[src/rtl/comp2_serial.sv]
// comp2_serial: multi-cycle two's-complement unit (pass, negate, abs, saturating negate).
// The operand is consumed DIGIT bits per cycle, LSB first, through a single digit-wide
// adder with a carry register. The visible result M only changes on the DONE edge.
//
// Handshake: a request is accepted on any rising edge where start=1 and the unit is
// in IDLE or DONE; busy=1 while digits are processed; done is a one-cycle pulse marking
// m/ovf as newly valid; start while busy=1 is dropped, never queued.
module comp2_serial #(
    parameter int WIDTH = 8,
    parameter int DIGIT = 1
) (
    input  logic             clk,
    input  logic             rst,
    input  logic             start,
    input  logic [1:0]       mode,
    input  logic [WIDTH-1:0] a,
    output logic             busy,
    output logic             done,
    output logic [WIDTH-1:0] m,
    output logic             ovf,
    output logic [1:0]       state_dbg
);

    localparam int N     = WIDTH / DIGIT;
    localparam int CNT_W = (N > 1) ? $clog2(N) : 1;

    localparam logic [CNT_W-1:0] LAST_CNT = CNT_W'(N - 1);
    localparam logic [WIDTH-1:0] MIN_VAL  = {1'b1, {(WIDTH-1){1'b0}}};
    localparam logic [WIDTH-1:0] SAT_VAL  = ~MIN_VAL;

    typedef enum logic [1:0] {
        S_IDLE = 2'd0,
        S_BUSY = 2'd1,
        S_DONE = 2'd2
    } state_t;

    state_t state, state_nx;

    logic             accept;
    logic             last_digit;

    // Latched operation context
    logic [WIDTH-1:0] a_sh;
    logic [WIDTH-1:0] res_sh;
    logic             inv_q;
    logic             carry_q;
    logic [CNT_W-1:0] cnt;
    logic             ovf_pend;
    logic             sat_pend;

    // Request decode
    logic             inv_in;
    logic             a_is_min;
    logic             ovf_in;
    logic             sat_in;

    // Digit datapath
    logic [DIGIT-1:0] digit_x;
    logic [DIGIT:0]   sum;
    logic [WIDTH-1:0] res_next;

    assign state_dbg  = state;
    assign last_digit = (cnt == LAST_CNT);

    // State register
    always_ff @(posedge clk or posedge rst) begin
        if (rst) begin
            state <= S_IDLE;
        end else begin
            state <= state_nx;
        end
    end

    // Next-state logic and handshake outputs; DONE accepts a new request back-to-back
    always_comb begin
        state_nx = state;
        accept   = 1'b0;
        busy     = 1'b0;
        done     = 1'b0;
        case (state)
            S_IDLE: begin
                if (start) begin
                    accept   = 1'b1;
                    state_nx = S_BUSY;
                end
            end
            S_BUSY: begin
                busy = 1'b1;
                if (last_digit) begin
                    state_nx = S_DONE;
                end
            end
            S_DONE: begin
                done = 1'b1;
                if (start) begin
                    accept   = 1'b1;
                    state_nx = S_BUSY;
                end else begin
                    state_nx = S_IDLE;
                end
            end
            default: begin
                state_nx = S_IDLE;
            end
        endcase
    end

    // Mode decode: the carry-in always equals the inversion flag, so one bit covers both
    always_comb begin
        inv_in = 1'b0;
        case (mode)
            2'b00:   inv_in = 1'b0;
            2'b01:   inv_in = 1'b1;
            2'b11:   inv_in = 1'b1;
            default: inv_in = a[WIDTH-1];
        endcase
        a_is_min = (a == MIN_VAL);
        ovf_in   = a_is_min && (mode != 2'b00);
        sat_in   = a_is_min && (mode == 2'b11);
    end

    // One digit of (a ^ inv) + carry; the new digit enters the result from the top
    always_comb begin
        digit_x  = a_sh[DIGIT-1:0] ^ {DIGIT{inv_q}};
        sum      = {1'b0, digit_x} + {{DIGIT{1'b0}}, carry_q};
        res_next = WIDTH'({sum[DIGIT-1:0], res_sh} >> DIGIT);
    end

    // Datapath: latch on accept, shift per digit, publish m/ovf on the final digit
    always_ff @(posedge clk or posedge rst) begin
        if (rst) begin
            a_sh     <= '0;
            res_sh   <= '0;
            inv_q    <= 1'b0;
            carry_q  <= 1'b0;
            cnt      <= '0;
            ovf_pend <= 1'b0;
            sat_pend <= 1'b0;
            m        <= '0;
            ovf      <= 1'b0;
        end else if (accept) begin
            a_sh     <= a;
            res_sh   <= '0;
            inv_q    <= inv_in;
            carry_q  <= inv_in;
            cnt      <= '0;
            ovf_pend <= ovf_in;
            sat_pend <= sat_in;
        end else if (state == S_BUSY) begin
            a_sh    <= a_sh >> DIGIT;
            res_sh  <= res_next;
            carry_q <= sum[DIGIT];
            cnt     <= cnt + CNT_W'(1);
            if (last_digit) begin
                m   <= sat_pend ? SAT_VAL : res_next;
                ovf <= ovf_pend;
            end
        end
    end

endmodule
[config.mk]
export PLATFORM = asap7
export DESIGN_NAME = comp2_serial
export DESIGN_NICKNAME = d
export VERILOG_FILES = /design/src/rtl/comp2_serial.sv
export SDC_FILE = /design/constraint.sdc
export NUM_CORES = 1
export LEC_CHECK = 0
export ABC_CLOCK_PERIOD_IN_PS = 550
export CAP_MARGIN = 20
export CORE_ASPECT_RATIO = 1.25
export CORE_MARGIN = 3
export CORE_UTILIZATION = 45
export CORNER = TC
export DETAILED_ROUTE_END_ITERATION = 10
export DONT_BUFFER_PORTS = 1
export PLACE_DENSITY_LB_ADDON = 0.05
export SLEW_MARGIN = 20
export SYNTH_ARGS = -nofsm -noshare
export SYNTH_HDL_FRONTEND = slang
export SYNTH_SLANG_ARGS = --single-unit
[constraint.sdc]
# times in ps, capacitances in fF
create_clock -name clk -period 550 [get_ports clk]
set_clock_uncertainty 15 [all_clocks]
set_input_delay 165 -clock clk [delete_from_list [all_inputs] [get_ports clk]]
set_output_delay 165 -clock clk [all_outputs]
set_load 0.5 [all_outputs]
[asap7_excerpts/config.mk]
# Excerpt of asap7/config.mk
# A value set with ?= is a default, which the design's own settings replace.
export DONT_USE_CELLS          = *x1p*_ASAP7* *xp*_ASAP7*
export DONT_USE_CELLS          += SDF* ICG*
export IO_PLACER_H             ?= M4
export IO_PLACER_V             ?= M5
export PLACE_DENSITY ?= 0.60
export MIN_ROUTING_LAYER       ?= M2
export MIN_CLK_ROUTING_LAYER   ?= M4
export MAX_ROUTING_LAYER       ?= M7
[asap7_excerpts/tech.lef]
# Excerpt of asap7/lef/asap7_tech_1x_201209.lef
LAYER M1
  TYPE ROUTING ;
  DIRECTION VERTICAL ;
  PITCH 0.036 ;
  WIDTH 0.018 ;
END M1
LAYER M2
  TYPE ROUTING ;
  DIRECTION HORIZONTAL ;
  WIDTH 0.018 ;
  PITCH 0.045 0.036 ;
END M2
LAYER M3
  TYPE ROUTING ;
  DIRECTION VERTICAL ;
  PITCH 0.036 ;
  WIDTH 0.018 ;
END M3
LAYER M4
  TYPE ROUTING ;
  DIRECTION HORIZONTAL ;
  PITCH 0.048 ;
  WIDTH 0.024 ;
END M4
LAYER M5
  TYPE ROUTING ;
  DIRECTION VERTICAL ;
  PITCH 0.048 ;
  WIDTH 0.024 ;
END M5
LAYER M6
  TYPE ROUTING ;
  DIRECTION HORIZONTAL ;
  PITCH 0.064 ;
  WIDTH 0.032 ;
END M6
LAYER M7
  TYPE ROUTING ;
  DIRECTION VERTICAL ;
  PITCH 0.064 ;
  WIDTH 0.032 ;
  TYPE ROUTING ;
  DIRECTION VERTICAL ;
END M7
# Excerpt of asap7/lef/asap7sc7p5t_28_R_1x_220121a.lef
SITE asap7sc7p5t
  CLASS CORE ;
  SIZE 0.054 BY 0.270 ;
END asap7sc7p5t
[asap7_excerpts/setRC.tcl]
# Excerpt of asap7/setRC.tcl
# kohm/um and fF/um, for estimates until the routed wires are extracted.
set_layer_rc -layer M2 -resistance 4.62311E-02 -capacitance 1.84542E-01
set_layer_rc -layer M3 -resistance 3.63251E-02 -capacitance 1.53955E-01
set_layer_rc -layer M4 -resistance 2.03083E-02 -capacitance 1.89434E-01
set_layer_rc -layer M5 -resistance 1.93005E-02 -capacitance 1.71593E-01
set_layer_rc -layer M6 -resistance 1.18619E-02 -capacitance 1.76146E-01
set_layer_rc -layer M7 -resistance 1.25311E-02 -capacitance 1.47030E-01
set_wire_rc -signal -resistance 3.23151E-02 -capacitance 1.73323E-01
set_wire_rc -clock -resistance 5.13971E-02 -capacitance 1.44549E-01
[asap7_excerpts/cells.lib]
/* Parts of the Liberty data used for synthesis and timing (excerpt, values as in the source).
   Cells: for some kinds of gate, the type with the most instances after synthesis (run 1). Some
   cells of the worst setup path after layout (run 1) are included. Some of that path's arcs have
   their delay table, with only the index points near the path's slews and loads. Units and nominal
   conditions, the same in each file, are given once. Everything else is left out. */
/* asap7/lib/NLDM/asap7sc7p5t_INVBUF_RVT_TT_nldm_220122.lib.gz */
library (asap7sc7p5t_INVBUF_RVT_TT_nldm_211120) {
  delay_model : table_lookup;
  capacitive_load_unit (1,ff);
  leakage_power_unit : "1pW";
  time_unit : "1ps";
  voltage_unit : "1V";
  input_threshold_pct_fall : 50;
  input_threshold_pct_rise : 50;
  nom_temperature : 25;
  nom_voltage : 0.7;
  output_threshold_pct_fall : 50;
  output_threshold_pct_rise : 50;
  slew_lower_threshold_pct_fall : 10;
  slew_lower_threshold_pct_rise : 10;
  slew_upper_threshold_pct_fall : 90;
  slew_upper_threshold_pct_rise : 90;
  operating_conditions (PVT_0P7V_25C) {
    process : 1;
    temperature : 25;
    voltage : 0.7;
  }
  lu_table_template (delay_template_7x7_x1) {
    variable_1 : input_net_transition;
    variable_2 : total_output_net_capacitance;
  }
  cell (BUFx3_ASAP7_75t_R) {
    area : 0.08748;
    pin (Y) {
      direction : output;
      function : "A";
      timing () {
        related_pin : "A";
        timing_sense : positive_unate;
        timing_type : combinational;
        cell_fall (delay_template_7x7_x1) {
          index_1 ("20, 40");
          index_2 ("5.76, 11.52, 23.04");
          values ( \
            "27.9728, 34.4761, 47.1618", \
            "34.4179, 41.1153, 53.6814" \
          );
        }
      }
    }
    pin (A) {
      direction : input;
      capacitance : 0.62959;
      rise_capacitance : 0.62959;
      fall_capacitance : 0.629566;
    }
  }
  cell (INVx1_ASAP7_75t_R) {
    area : 0.04374;
    leakage_power () {
      value : 51.1588;
    }
    pin (Y) {
      direction : output;
      function : "!A";
    }
    pin (A) {
      direction : input;
      capacitance : 0.619928;
      rise_capacitance : 0.619928;
      fall_capacitance : 0.619647;
    }
  }
  cell (INVx3_ASAP7_75t_R) {
    area : 0.0729;
    pin (Y) {
      direction : output;
      function : "!A";
      timing () {
        related_pin : "A";
        timing_sense : negative_unate;
        timing_type : combinational;
        cell_rise (delay_template_7x7_x1) {
          index_1 ("40, 80, 160");
          index_2 ("11.52, 23.04");
          values ( \
            "32.3012, 47.6313", \
            "44.1466, 62.6598", \
            "60.4669, 86.3194" \
          );
        }
      }
    }
    pin (A) {
      direction : input;
      capacitance : 1.76686;
      rise_capacitance : 1.76574;
      fall_capacitance : 1.76686;
    }
  }
}
/* asap7/lib/NLDM/asap7sc7p5t_OA_RVT_TT_nldm_211120.lib.gz */
library (asap7sc7p5t_OA_RVT_TT_nldm_211120) {
  cell (OA21x2_ASAP7_75t_R) {
    area : 0.10206;
    leakage_power () {
      value : 177.822;
    }
    pin (Y) {
      direction : output;
      function : "(A1 * B) + (A2 * B)";
    }
    pin (A1) {
      direction : input;
      capacitance : 0.554684;
      rise_capacitance : 0.547145;
      fall_capacitance : 0.554684;
    }
    pin (A2) {
      direction : input;
      capacitance : 0.584891;
      rise_capacitance : 0.583924;
      fall_capacitance : 0.584891;
    }
    pin (B) {
      direction : input;
      capacitance : 0.572654;
      rise_capacitance : 0.572654;
      fall_capacitance : 0.565111;
    }
  }
}
/* asap7/lib/NLDM/asap7sc7p5t_SEQ_RVT_TT_nldm_220123.lib */
library (asap7sc7p5t_SEQ_RVT_TT_nldm_220123) {
  lu_table_template (delay_template_7x7) {
    variable_1 : input_net_transition;
    variable_2 : total_output_net_capacitance;
  }
  cell (DFFASRHQNx1_ASAP7_75t_R) {
    area : 0.37908;
    leakage_power () {
      value : 288.555;
    }
    pin (QN) {
      direction : output;
      function : "IQN";
      timing () {
        related_pin : "CLK";
        timing_sense : non_unate;
        timing_type : rising_edge;
        cell_fall (delay_template_7x7) {
          index_1 ("20, 40, 80");
          index_2 ("0.72, 1.44, 2.88");
          values ( \
            "57.3852, 63.2169, 72.3062", \
            "63.0432, 68.8819, 77.9739", \
            "71.2421, 77.1001, 86.1947" \
          );
        }
      }
    }
    pin (CLK) {
      direction : input;
      capacitance : 0.462899;
      rise_capacitance : 0.462899;
      fall_capacitance : 0.461096;
    }
    pin (D) {
      direction : input;
      capacitance : 0.561679;
      rise_capacitance : 0.561679;
      fall_capacitance : 0.558755;
    }
    pin (RESETN) {
      direction : input;
      capacitance : 0.73979;
      rise_capacitance : 0.73979;
      fall_capacitance : 0.737324;
    }
    pin (SETN) {
      direction : input;
      capacitance : 1.07945;
      rise_capacitance : 1.07724;
      fall_capacitance : 1.07945;
    }
    ff (IQN,IQNN) {
      clear : "!SETN";
      clocked_on : "CLK";
      next_state : "!D";
      preset : "!RESETN";
    }
  }
}
/* asap7/lib/NLDM/asap7sc7p5t_SIMPLE_RVT_TT_nldm_211120.lib.gz */
library (asap7sc7p5t_SIMPLE_RVT_TT_nldm_211120) {
  lu_table_template (delay_template_7x7_x1) {
    variable_1 : input_net_transition;
    variable_2 : total_output_net_capacitance;
  }
  cell (AND2x2_ASAP7_75t_R) {
    area : 0.08748;
    pin (Y) {
      direction : output;
      function : "(A * B)";
      timing () {
        related_pin : "B";
        timing_sense : positive_unate;
        timing_type : combinational;
        cell_rise (delay_template_7x7_x1) {
          index_1 ("40, 80");
          index_2 ("1.44, 2.88");
          values ( \
            "29.1856, 32.8519", \
            "35.9253, 39.6315" \
          );
        }
      }
    }
    pin (A) {
      direction : input;
      capacitance : 0.483326;
      rise_capacitance : 0.483326;
      fall_capacitance : 0.470103;
    }
    pin (B) {
      direction : input;
      capacitance : 0.526322;
      rise_capacitance : 0.526025;
      fall_capacitance : 0.526322;
    }
  }
}
Yosys cells after proc, flatten, opt, wreduce, memory -nomap -nowiden
Index checks and enable logic that the tools add are counted.

storage, ports and cells
  word-level logic and storage cells = 50
  register bits = 34
  output and inout port bits = 13

cells by class
  multiplexer cells = 18
  bitwise operators = 2
  $add $sub $neg = 2
  reductions and logical operators = 10
  equality and inequality tests = 8

operators by type and width
  kind                                                 count
  two-way mux 8 bit                                    5
  equality test 8 bit, second input constant           1
  two-way mux 1 bit                                    7
  two-way mux 3 bit                                    2
  one-hot mux 2 bit (3 select lines)                   1
  equality test 2 x 1 -> 1 bit, second input constant  2
  equality test 2 bit, second input constant           2
  logical NOT 2 bit                                    2
  two-way mux 2 bit                                    2
  != test 2 bit, second input constant                 2
  nonzero test 2 bit                                   2
  OR reduction 2 bit                                   2
  adder 3 x 1 -> 3 bit, second input constant          1
  equality test 3 bit, second input constant           1
  AND reduction 3 bit                                  1
  adder 1 x 1 -> 2 bit                                 1
  logical AND 1 bit                                    2
  one-hot mux 1 bit (2 select lines)                   1
  AND reduction 2 bit                                  1
  inverter 1 bit                                       1
  XOR 1 bit                                            1

Longest topological paths before layout
Gate-level depths: netlist (run 1).

  word-level depth = 5
  mapped depth = 5
  mapped depth without buffers = 3

Least setup slack after synthesis (run 1)
No wires, ideal clock.

  kind = register -> output
  start = register state[0], in the netlist state_dbg[0]
  end = output done
  data required time = 370.0 ps
  path slack = 231.6 ps
  path buffers = 2
  arrival time = 138.4 ps
  cell stages (with the launch flop) = 4
  cell sequence = DFFASRHQNx1 > BUFx4f > BUFx3 > AND2x2

on the way
  longest elaborated chain between the ends = 2

ends and longest elaborated chain
  element                 line  text
  start, declared         37    state_t state, state_nx;
  start signal, assigned  70    state <= state_nx;
  equality test 2 bit     80    case (state)
  two-way mux 1 bit       80
  end, declared           18    output logic done,

No other way between the ends.

Worst setup path in the final report (run 1)
  start = register state[0], in the netlist state_dbg[0]
  end = output busy

on the way
  longest elaborated chain between the ends = 2

ends and longest elaborated chain
  element                       line  text
  equality test 2 x 1 -> 1 bit  80
  two-way mux 1 bit             80
  end, declared                 17    output logic busy,

No other way between the ends.

The excerpt's cells in the synthesized netlist (run 1)
cells by type
  cell                           count  area (sq um)
  DFFASRHQNx1                    33     12.510
  INVx1                          31     1.356
  OA21x2                         10     1.021
  BUFx3                          6      0.525
  AND2x2                         3      0.262
  INVx3                          2      0.146
  types not in the excerpt (23)  62     7.465
  total                          147    23.284

Slew, load and delay along the final worst setup path (run 1)
With extracted wires. A load is pins plus wire; the timer also models wire resistance, so a delay can differ from the table's value at that load.

launch
  kind = register -> output
  clock arrival at the launching flip-flop = 49.5 ps

arc by arc
  cell         pins     transitions  input wire delay (ps)  input slew (ps)  output load (fF)  arc delay (ps)
  DFFASRHQNx1  CLK->QN  rise->fall   0.0                    29.0             0.66              59.4
  BUFx3        A->Y     fall->fall   0.0                    20.2             15.70             38.1
  INVx3        A->Y     fall->rise   1.0                    42.8             12.89             33.9
  AND2x2       B->Y     rise->rise   1.8                    48.1             1.43              30.5

end of the path
  arrival time = 214.4 ps
  data required time = 370.0 ps
  path slack = 155.6 ps

==> results by group, run 1 <==
Final layout
  – FILL cells: between 200 and 300
  – Share of cells above drive strength 1: 0.184
  – Multi-input combinational cell area: just over 8 µm²
  – Final #Nets: 192
  – Syn-to-layout area delta: 12.5%
  – Register area: 12.5 µm²
  – # diodes: 0
  – Layout Cells excl Fill: around 240
  – Final Cell Area: between 20 and 30 µm²
  – Commonest cells after routing, fill and taps aside: DFFASRHQNx1 (33), TIEHIx1 (33), INVx1 (31), OA21x2 (10), AO32x1 (9)

Power
  – Sequential Power Share: 0.414
  – Sw Pwr: between 100 and 150 µW
  – Clock Power Share: 0.132
  – Sw Share: 0.351
  – Pleak: approximately 14 nW
  – Int Power: 193 µW
  – Pwr/cell area: between 10000 and 15000 nW/µm²
  – Gate power share: 0.455
  – Maximum vdd drop: between 1.5 and 2 mV

Die
  – I/O pins: 26
  – Die footprint: approximately 170 µm²
  – Die height: roughly 14 µm
  – Site Rows: 28
  – Core area: between 40 and 50 µm²
  – Chip Width: around 12 µm
  – Initial Utilization: 0.483

Setup path
  – Worst r2r path cells: 3
  – CP arrival: between 200 and 250 ps
  – RR Endpoint: m[6]
  – Worst setup EP type: primary output
  – CP Class: reg -> out
  – Crit path max fanout: 20
  – Reg-to-reg setup timing slack: 279 ps
  – CP Launch Type: register
  – CP required: about 370 ps
  – R2r startpoint: cnt[1]

Route
  – Drt first pass iters: 4
  – Final ANT Viol Nets: 0
  – Via count: 1460
  – Drt drc: 0
  – Post-DR vias/cell: roughly 6.2
  – Total Routed Length: 466 µm
  – DRT iter0 DRCs: 43
  – DR WL/cell: approximately 2.0 µm

Run
  – Max-Cap Viols: 0

Logic synthesis
  – Mapped Cells: 147
  – Register area share after synthesis: 0.537
  – Synth area leaders: DFFASRHQNx1 (54%), INVx1 (5.8%), AO32x1 (4.5%), AO221x1 (4.4%), OA21x2 (4.4%)
  – Synthesized flop and latch total: 33
  – Synth Warn #: 1
  – Synth Area per Inst: around 0.16 µm²
  – Post-synth cell types: 29
  – Cell taking the most area after synthesis: DFFASRHQNx1
  – Top cell type's share of synthesized area: 0.537
  – Mapped Area: around 23 µm²

Worst hold path
  – Worst Hold Endpoint: sat_pend
  – Hold Path Depth: 1
  – Hold Startpoint: sat_pend
  – Hold Path Class: reg -> reg

Timing
  – RSZ-0062 raised after global routing: false
  – Slew Viols, Final: 0
  – Hold slack: 40.9 ps
  – Final min period: 394 ps
  – # setup viols final: 0
  – Final hold violations: 0
  – Fin crit share: 0.717
  – Fin Setup TNS: 0 ps
  – Slew @ Worst Pin: roughly 100 ps
  – Fmax: between 2000 and 3000 MHz
  – Worst setup margin: ~160 ps
  – Headroom to the max-slew limit: 0.674

Clock tree
  – Post-CTS Setup Bufs: 0
  – Post-cts hold buffer count: 0
  – CTS root buf: BUFx2
  – Worst-path clk slew: just under 30 ps
  – TritonCTS buffer count: 5
  – Clock sink count: 33
  – CTS tree: done
  – Post-cts resize count: 0
  – Clk buf depth: 2
  – H-tree level count: 2
  – Clock Latency Late Sink: around 50 ps

Placed design
  – DP Area: between 20 and 30 µm²
  – Dpl cells: ~230
  – Post-place setup slack: between 200 and 250 ps
  – Detailed Place HPWL: approximately 330 µm
  – GPL Wtd Cong: between 0.5 and 0.6
  – Port buffer count: 0

Global routing
  – GRT Residual Overflow: 0
  – First-pass GRT wire length: 715 µm
  – GR Util All Layers: 0.0327
  – Largest net degree at the start of global routing: 34
  – Vias in the first global route: 1390

Run status
  – Status: finished, final reports clean
## synthesized netlist by cell type (all sizes together)
cell type   n
AND2        3
AND3        8
AND4        1
AO21        3
AO221       7
AO31        1
AO32        9
BUF        10
DFFASRHQN  33
INV        33
NAND2       2
NOR2        1
NOR3        2
OA21       10
OA31        2
OAI21       1
OAI22       3
OR2         1
OR3         2
OR4         3
OR5         8
TIEHI       1
XNOR2       1
XOR2        2
## worst max-delay path: stages (launching register included)
cell,delay [ps]
DFFASRHQNx1,59
BUFx3,38
INVx3,34
AND2x2,31
## registers in the layout, indices dropped and copies added (netlist names)
register   count
a_sh           8
carry_q        1
cnt            3
inv_q          1
m              8
ovf            1
ovf_pend       1
res_sh         7
sat_pend       1
state_dbg      2
## per-stage QoR
| stage | power [mW] | utilization |
|---|---|---|
| floorplan | 0.255 | - |
| global placement | 0.261 | 0.531 |
| detailed placement | 0.262 | 0.531 |
| CTS | 0.300 | 0.544 |
| global route | 0.311 | 0.544 |
| finish | 0.298 | 0.544 |
## cell families after synthesis
kind of cell              Yosys count  share of synthesized area
xor gates and xnor gates            3                     0.0207
and+or+nand+nor                    31                      0.136
DFF                                33                      0.537
buffers and inverters              43                      0.108
other                               1                    0.00188
AOI/OAI and AO/OA                  36                      0.197
## how the worst max path moves through the flow
stage / startpoint / endpoint
CTS: state_dbg[0] / busy
finish: state_dbg[0] / busy
global placement: state_dbg[0] / busy
floorplan: state_dbg[0] / done
detailed placement: state_dbg[0] / busy
global route: state_dbg[0] / busy
## routing by layer
metal  GRT usage  up-vias  wire (µm)  share of wire
M3        0.0652       71        221           0.47
M5       0.00764        0          8          0.017
M2        0.0557      830        161           0.35
M7             0        -          0              0
M6             0        0          0              0
M4        0.0323       15         74           0.16
M1             -      544          -              -
## area by class of cell
cell class                 instances  share of cell area
timing repair buffer               3              0.0100
inverter                          33              0.0573
tie                               33              0.0551
tap                               56              0.0624
multi-input combinational         70               0.314
clock buffer                       7              0.0234
sequential                        33               0.478
## power groups by stage
stage | Clock [mW] | Combinational, mW | Sequential, mW
after CTS | 0.0398 | 0.137 | 0.123
after global placement | 0 | 0.136 | 0.126
after floorplan | 0 | 0.131 | 0.124
after detailed placement | 0 | 0.136 | 0.126
final | 0.0392 | 0.135 | 0.123
after global routing | 0.0421 | 0.144 | 0.125
No activity file was read; power rests on OpenSTA's default activity.
==> run 2, diff against run 1 <==
Settings changed: ABC_CLOCK_PERIOD_IN_PS 550 to 390.
Clock period 550 ps to 390 ps, I/O delays scaled along.
==> results by group, run 2 (synthesis gave the netlist of run 1 again) <==
Die
  – Die footprint: 175 µm²
  – I/O pins: 26
  – Chip Width: 12.4 µm
  – Initial Utilization: 0.483
  – Core area: 48.2 µm²
  – Die height: approximately 14 µm
  – Site Rows: 28

Timing
  – Slew @ Worst Pin: roughly 110 ps
  – Hold slack: about 41 ps
  – Headroom to the max-slew limit: 0.667
  – Fin crit share: 0.843
  – Final min period: between 300 and 400 ps
  – # setup viols final: 0
  – Slew Viols, Final: 0
  – Fin Setup TNS: 0 ps
  – Final hold violations: 0
  – Fmax: between 3000 and 4000 MHz
  – RSZ-0062 raised after global routing: false

Setup path
  – Crit path max fanout: 19
  – CP Launch Type: register
  – WP buf/inv: 1
  – WP depth: 2
  – R2r startpoint: cnt[1]
  – CP required: approximately 260 ps
  – Worst r2r path cells: 3
  – Cell family with most CP delay: flip-flops
  – Crit. Startpoint: state_dbg[0]
  – RR Endpoint: m[6]
  – Reg-to-reg setup timing slack: approximately 120 ps
  – Crit-path cells: BUFx3 > AND2x2
  – CP arrival: a little under 200 ps
  – Crit path to: done
  – Slowest-stage cell, CP: DFFASRHQNx1
  – CP Class: reg -> out
  – Max incr delay on CP: around 73 ps
  – Worst setup EP type: primary output

Final layout
  – Regs by FF count: a_sh x8, m x8, res_sh x7
  – Syn-to-layout area delta: 12.3%
  – # diodes: 0
  – Multi-input combinational cell area: approximately 8 µm²
  – Layout Cells excl Fill: ~240
  – Share of cells above drive strength 1: 0.189
  – Commonest cells after routing, fill and taps aside: DFFASRHQNx1 (33), TIEHIx1 (33), INVx1 (31), OA21x2 (10), AO32x1 (9)
  – Final #Nets: approximately 190
  – Register area: ~13 µm²
  – FILL cells: around 260

Global routing
  – First-pass GRT wire length: 758 µm
  – GR Util All Layers: 0.0344
  – GRT Residual Overflow: 0
  – Largest net degree at the start of global routing: 34
  – Vias in the first global route: ~1400

Clock tree
  – Post-cts hold buffer count: 0
  – Post-CTS Setup Bufs: 0
  – TritonCTS buffer count: 5
  – H-tree level count: 2
  – CTS root buf: BUFx2
  – Clk buf depth: 2
  – CTS tree: done
  – Post-cts resize count: 0
  – Worst-path clk slew: between 30 and 40 ps
  – Clock sink count: 33
  – Clock Latency Late Sink: 51 ps

Run
  – Max-Cap Viols: 0

Placed design
  – Port buffer count: 0
  – Dpl cells: ~230
  – Detailed Place HPWL: 339 µm
  – GPL Wtd Cong: about 0.51

Power
  – Pwr/cell area: approximately 16000 nW/µm²
  – Pwr Total: between 400 and 500 µW
  – Pleak: 13.7 nW
  – Maximum vdd drop: roughly 2.4 mV

Route
  – DRT iter0 DRCs: 68
  – DR WL/cell: 2.06 µm
  – M4 WL post-DR: slightly above 80 µm
  – Via count: 1477
  – Post-DR vias/cell: approximately 6.3
  – Drt drc: 0
  – Final ANT Viol Nets: 0
  – WL M2: 167 µm
  – Detail Route M3 WL: 226 µm
  – Total Routed Length: about 500 µm
  – Drt first pass iters: 3

Worst hold path
  – Hold Path Class: reg -> reg

Run status
  – Status: finished, final reports clean
run 2: worst register-to-register path, delay by kind of cell (launching register included):
family	cells	stage delay [ps]
DFF	1	76
AOI/OAI and AO/OA	1	38
and+or+nand+nor	2	126
run 2: worst min-delay path by stage:
stage,cells past startpoint,slack (ps),startpoint,endpoint
global placement,1,42,m[7],m[7]
finish,1,41,m[7],m[7]
detailed placement,1,43,m[7],m[7]
global route,1,43,m[7],m[7]
floorplan,1,40,ovf_pend,ovf_pend
CTS,1,42,m[7],m[7]
run 2: through the flow:
| step | utilization | setup slack, ps | cell area (µm²) |
|---|---|---|---|
| after floorplan | - | 120 | 24.7 |
| final | 0.543 | 61.4 | 26.2 |
| after CTS | 0.543 | 61.2 | 26.2 |
| after global placement | 0.531 | 122 | 25.6 |
| after global routing | 0.543 | 52.2 | 26.2 |
| after detailed placement | 0.531 | 121 | 25.6 |
run 2: area by class of cell:
type,count,area share
repair buffers,3,0.0100
well taps,56,0.0624
flip-flops and latches,33,0.478
inverters,33,0.0574
clock buffers,8,0.0223
multi-input cells,70,0.314
tie cells,33,0.0552
run 2: layer usage:
metal	part of all wire	track usage	vias up
M1	-	-	545
M2	0.34	0.0644	826
M3	0.47	0.0648	91
M4	0.17	0.0316	15
M5	0.023	0.00834	0
M6	0	0	0
M7	0	0	-
run 2: report_power, final:
| part | internal, mW | switching (mW) |
|---|---|---|
| logic | 0.0930 | 0.0978 |
| registers | 0.155 | 0.0194 |
| clock network | 0.0205 | 0.0322 |
| total | 0.269 | 0.149 |
==> run 3, diff against run 2 <==
Settings changed: ABC_CLOCK_PERIOD_IN_PS 390 to 265.
Clock period 390 ps to 265 ps, I/O delays scaled along.
==> results by group, run 3 (synthesis gave the netlist of run 1 again) <==
Setup path
  – R2r startpoint: state_dbg[0]
  – CP required: ~170 ps
  – RR Endpoint: cnt[1]
  – CP arrival: 181 ps
  – Crit path max fanout: 9
  – CP Launch Type: register
  – Worst r2r path cells: 5
  – Worst setup EP type: primary output
  – Reg-to-reg setup timing slack: about 10 ps
  – CP Class: reg -> out

Run status
  – Status: finished with violations
  – Failing checks: negative setup slack

Clock tree
  – CTS tree: done
  – Clock sink count: 33
  – H-tree level count: 2
  – Clk buf depth: 2
  – Clock Latency Late Sink: between 50 and 60 ps
  – TritonCTS buffer count: 5
  – CTS root buf: BUFx2
  – Worst-path clk slew: slightly above 30 ps

Route
  – Via count: approximately 1500
  – Final ANT Viol Nets: 0
  – Drt drc: 0
  – M4 WL post-DR: around 76 µm
  – Drt first pass iters: 2
  – Total Routed Length: ~500 µm
  – DRT iter0 DRCs: 50
  – Post-DR vias/cell: between 6 and 7
  – Detail Route M3 WL: ~260 µm
  – DR WL/cell: roughly 2 µm
  – WL M2: between 150 and 200 µm

Global routing
  – GR Util All Layers: 0.0344
  – Vias in the first global route: approximately 1400
  – GRT Residual Overflow: 0
  – First-pass GRT wire length: roughly 750 µm
  – Largest net degree at the start of global routing: 34

Timing
  – Worst setup margin: -10.5 ps
  – Headroom to the max-slew limit: 0.698
  – Slew Viols, Final: 0
  – # setup viols final: 2
  – Slew @ Worst Pin: between 90 and 100 ps
  – Hold slack: about 14 ps
  – Fin Setup TNS: -20.1 ps
  – RSZ-0062 raised after global routing: true
  – Fmax: around 3600 MHz
  – Fin crit share: 1.04
  – Final min period: 276 ps
  – Final hold violations: 0

Final layout
  – Commonest cells after routing, fill and taps aside: INVx1 (33), DFFASRHQNx1 (33), TIEHIx1 (33), OA21x2 (11), AO32x1 (9)
  – # diodes: 0
  – Regs by FF count: a_sh x8, m x8, res_sh x7
  – Final #Nets: roughly 200
  – FILL cells: between 200 and 300
  – Share of cells above drive strength 1: 0.228
  – Syn-to-layout area delta: 18.8%

Die
  – Core area: 48.2 µm²
  – I/O pins: 26
  – Site Rows: 28
  – Die height: about 14 µm
  – Chip Width: about 12 µm
  – Initial Utilization: 0.483
  – Die footprint: 175 µm²

Placed design
  – Detailed Place HPWL: approximately 360 µm
  – Port buffer count: 0
  – GPL Wtd Cong: between 0.5 and 0.6
  – Post-place setup slack: 9.31 ps

Power
  – Pwr Total: just under 700 µW
  – Pwr/cell area: approximately 25000 nW/µm²
  – Pleak: approximately 16 nW
  – Maximum vdd drop: between 4 and 5 mV

Worst hold path
  – Hold Path Class: in -> reg
  – Hold Path Depth: 2
  – Hold Startpoint: mode[1]
  – Worst Hold Endpoint: ovf_pend

Run
  – Max-Cap Viols: 0
## run 3: cell types whose count changed in the layout (fill, tap and decap cells not counted), moves of 2 or more
cell / previous run / this run
BUFx3: 3 / 6
AND2x4: 0 / 3
BUFx6f: 0 / 3
INVx1: 31 / 33
BUFx2: 8 / 6
AND2x2: 3 / 0
BUFx10: 0 / 2
## run 3: through the flow
stage,cell area [µm²],utilization,instances
detailed placement,25.8,0.536,230
CTS,27.4,0.569,243
finish,27.7,0.574,245
floorplan,24.7,-,179
global placement,25.8,0.536,230
global route,27.7,0.574,245
## run 3: final cells by class
cell class | instances | area, µm² | area share
clock buffer | 8 | 0.846 | 0.0306
inverter | 33 | 1.50 | 0.0543
multi-input combinational | 71 | 8.69 | 0.314
sequential | 33 | 12.5 | 0.452
tap | 56 | 1.63 | 0.0590
tie | 33 | 1.44 | 0.0522
timing repair buffer | 9 | 0.962 | 0.0348
timing repair inverter | 2 | 0.0875 | 0.00316
## run 3: worst max-delay path, stage by stage (launching register included)
cell         delay (ps)
DFFASRHQNx1          77
INVx3                29
AND2x4               24
## run 3: routing by layer
| layer | global-route usage | vias to the layer above | part of all wire |
|---|---|---|---|
| M4 | 0.0302 | 13 | 0.15 |
| M2 | 0.0656 | 894 | 0.32 |
| M7 | 0 | - | 0 |
| M1 | - | 564 | - |
| M6 | 0 | 0 | 0 |
| M3 | 0.0667 | 77 | 0.51 |
| M5 | 0.00625 | 0 | 0.010 |
## run 3: where the power goes
part	switching, mW	total, mW	internal, mW
Sequential	0.0301	0.259	0.229
Combinational	0.160	0.325	0.165
Clock	0.0481	0.102	0.0543
## run 3: repair_timing
action | 4_1_cts | 5_1_grt
endpoints found under the setup margin | 2 | 27
gates cloned | 1 | 2
hold buffers | 0 | 0
setup buffers | 4 | 0
gates resized for setup | 7 | 1
pin swaps | 8 | 0
## run 3: worst max-delay path by stage
| stage | startpoint | end | slack (ps) |
|---|---|---|---|
| 6_report | state_dbg[1] | done | -11 |
| 5_1_grt | state_dbg[0] | busy | -18 |
| 4_1_cts | state_dbg[0] | busy | -13 |
| 3_5_place_dp | cnt[1] | m[4] | 9 |
| 3_3_place_gp | cnt[1] | m[5] | 14 |
| 2_1_floorplan | state_dbg[0] | done | 32 |
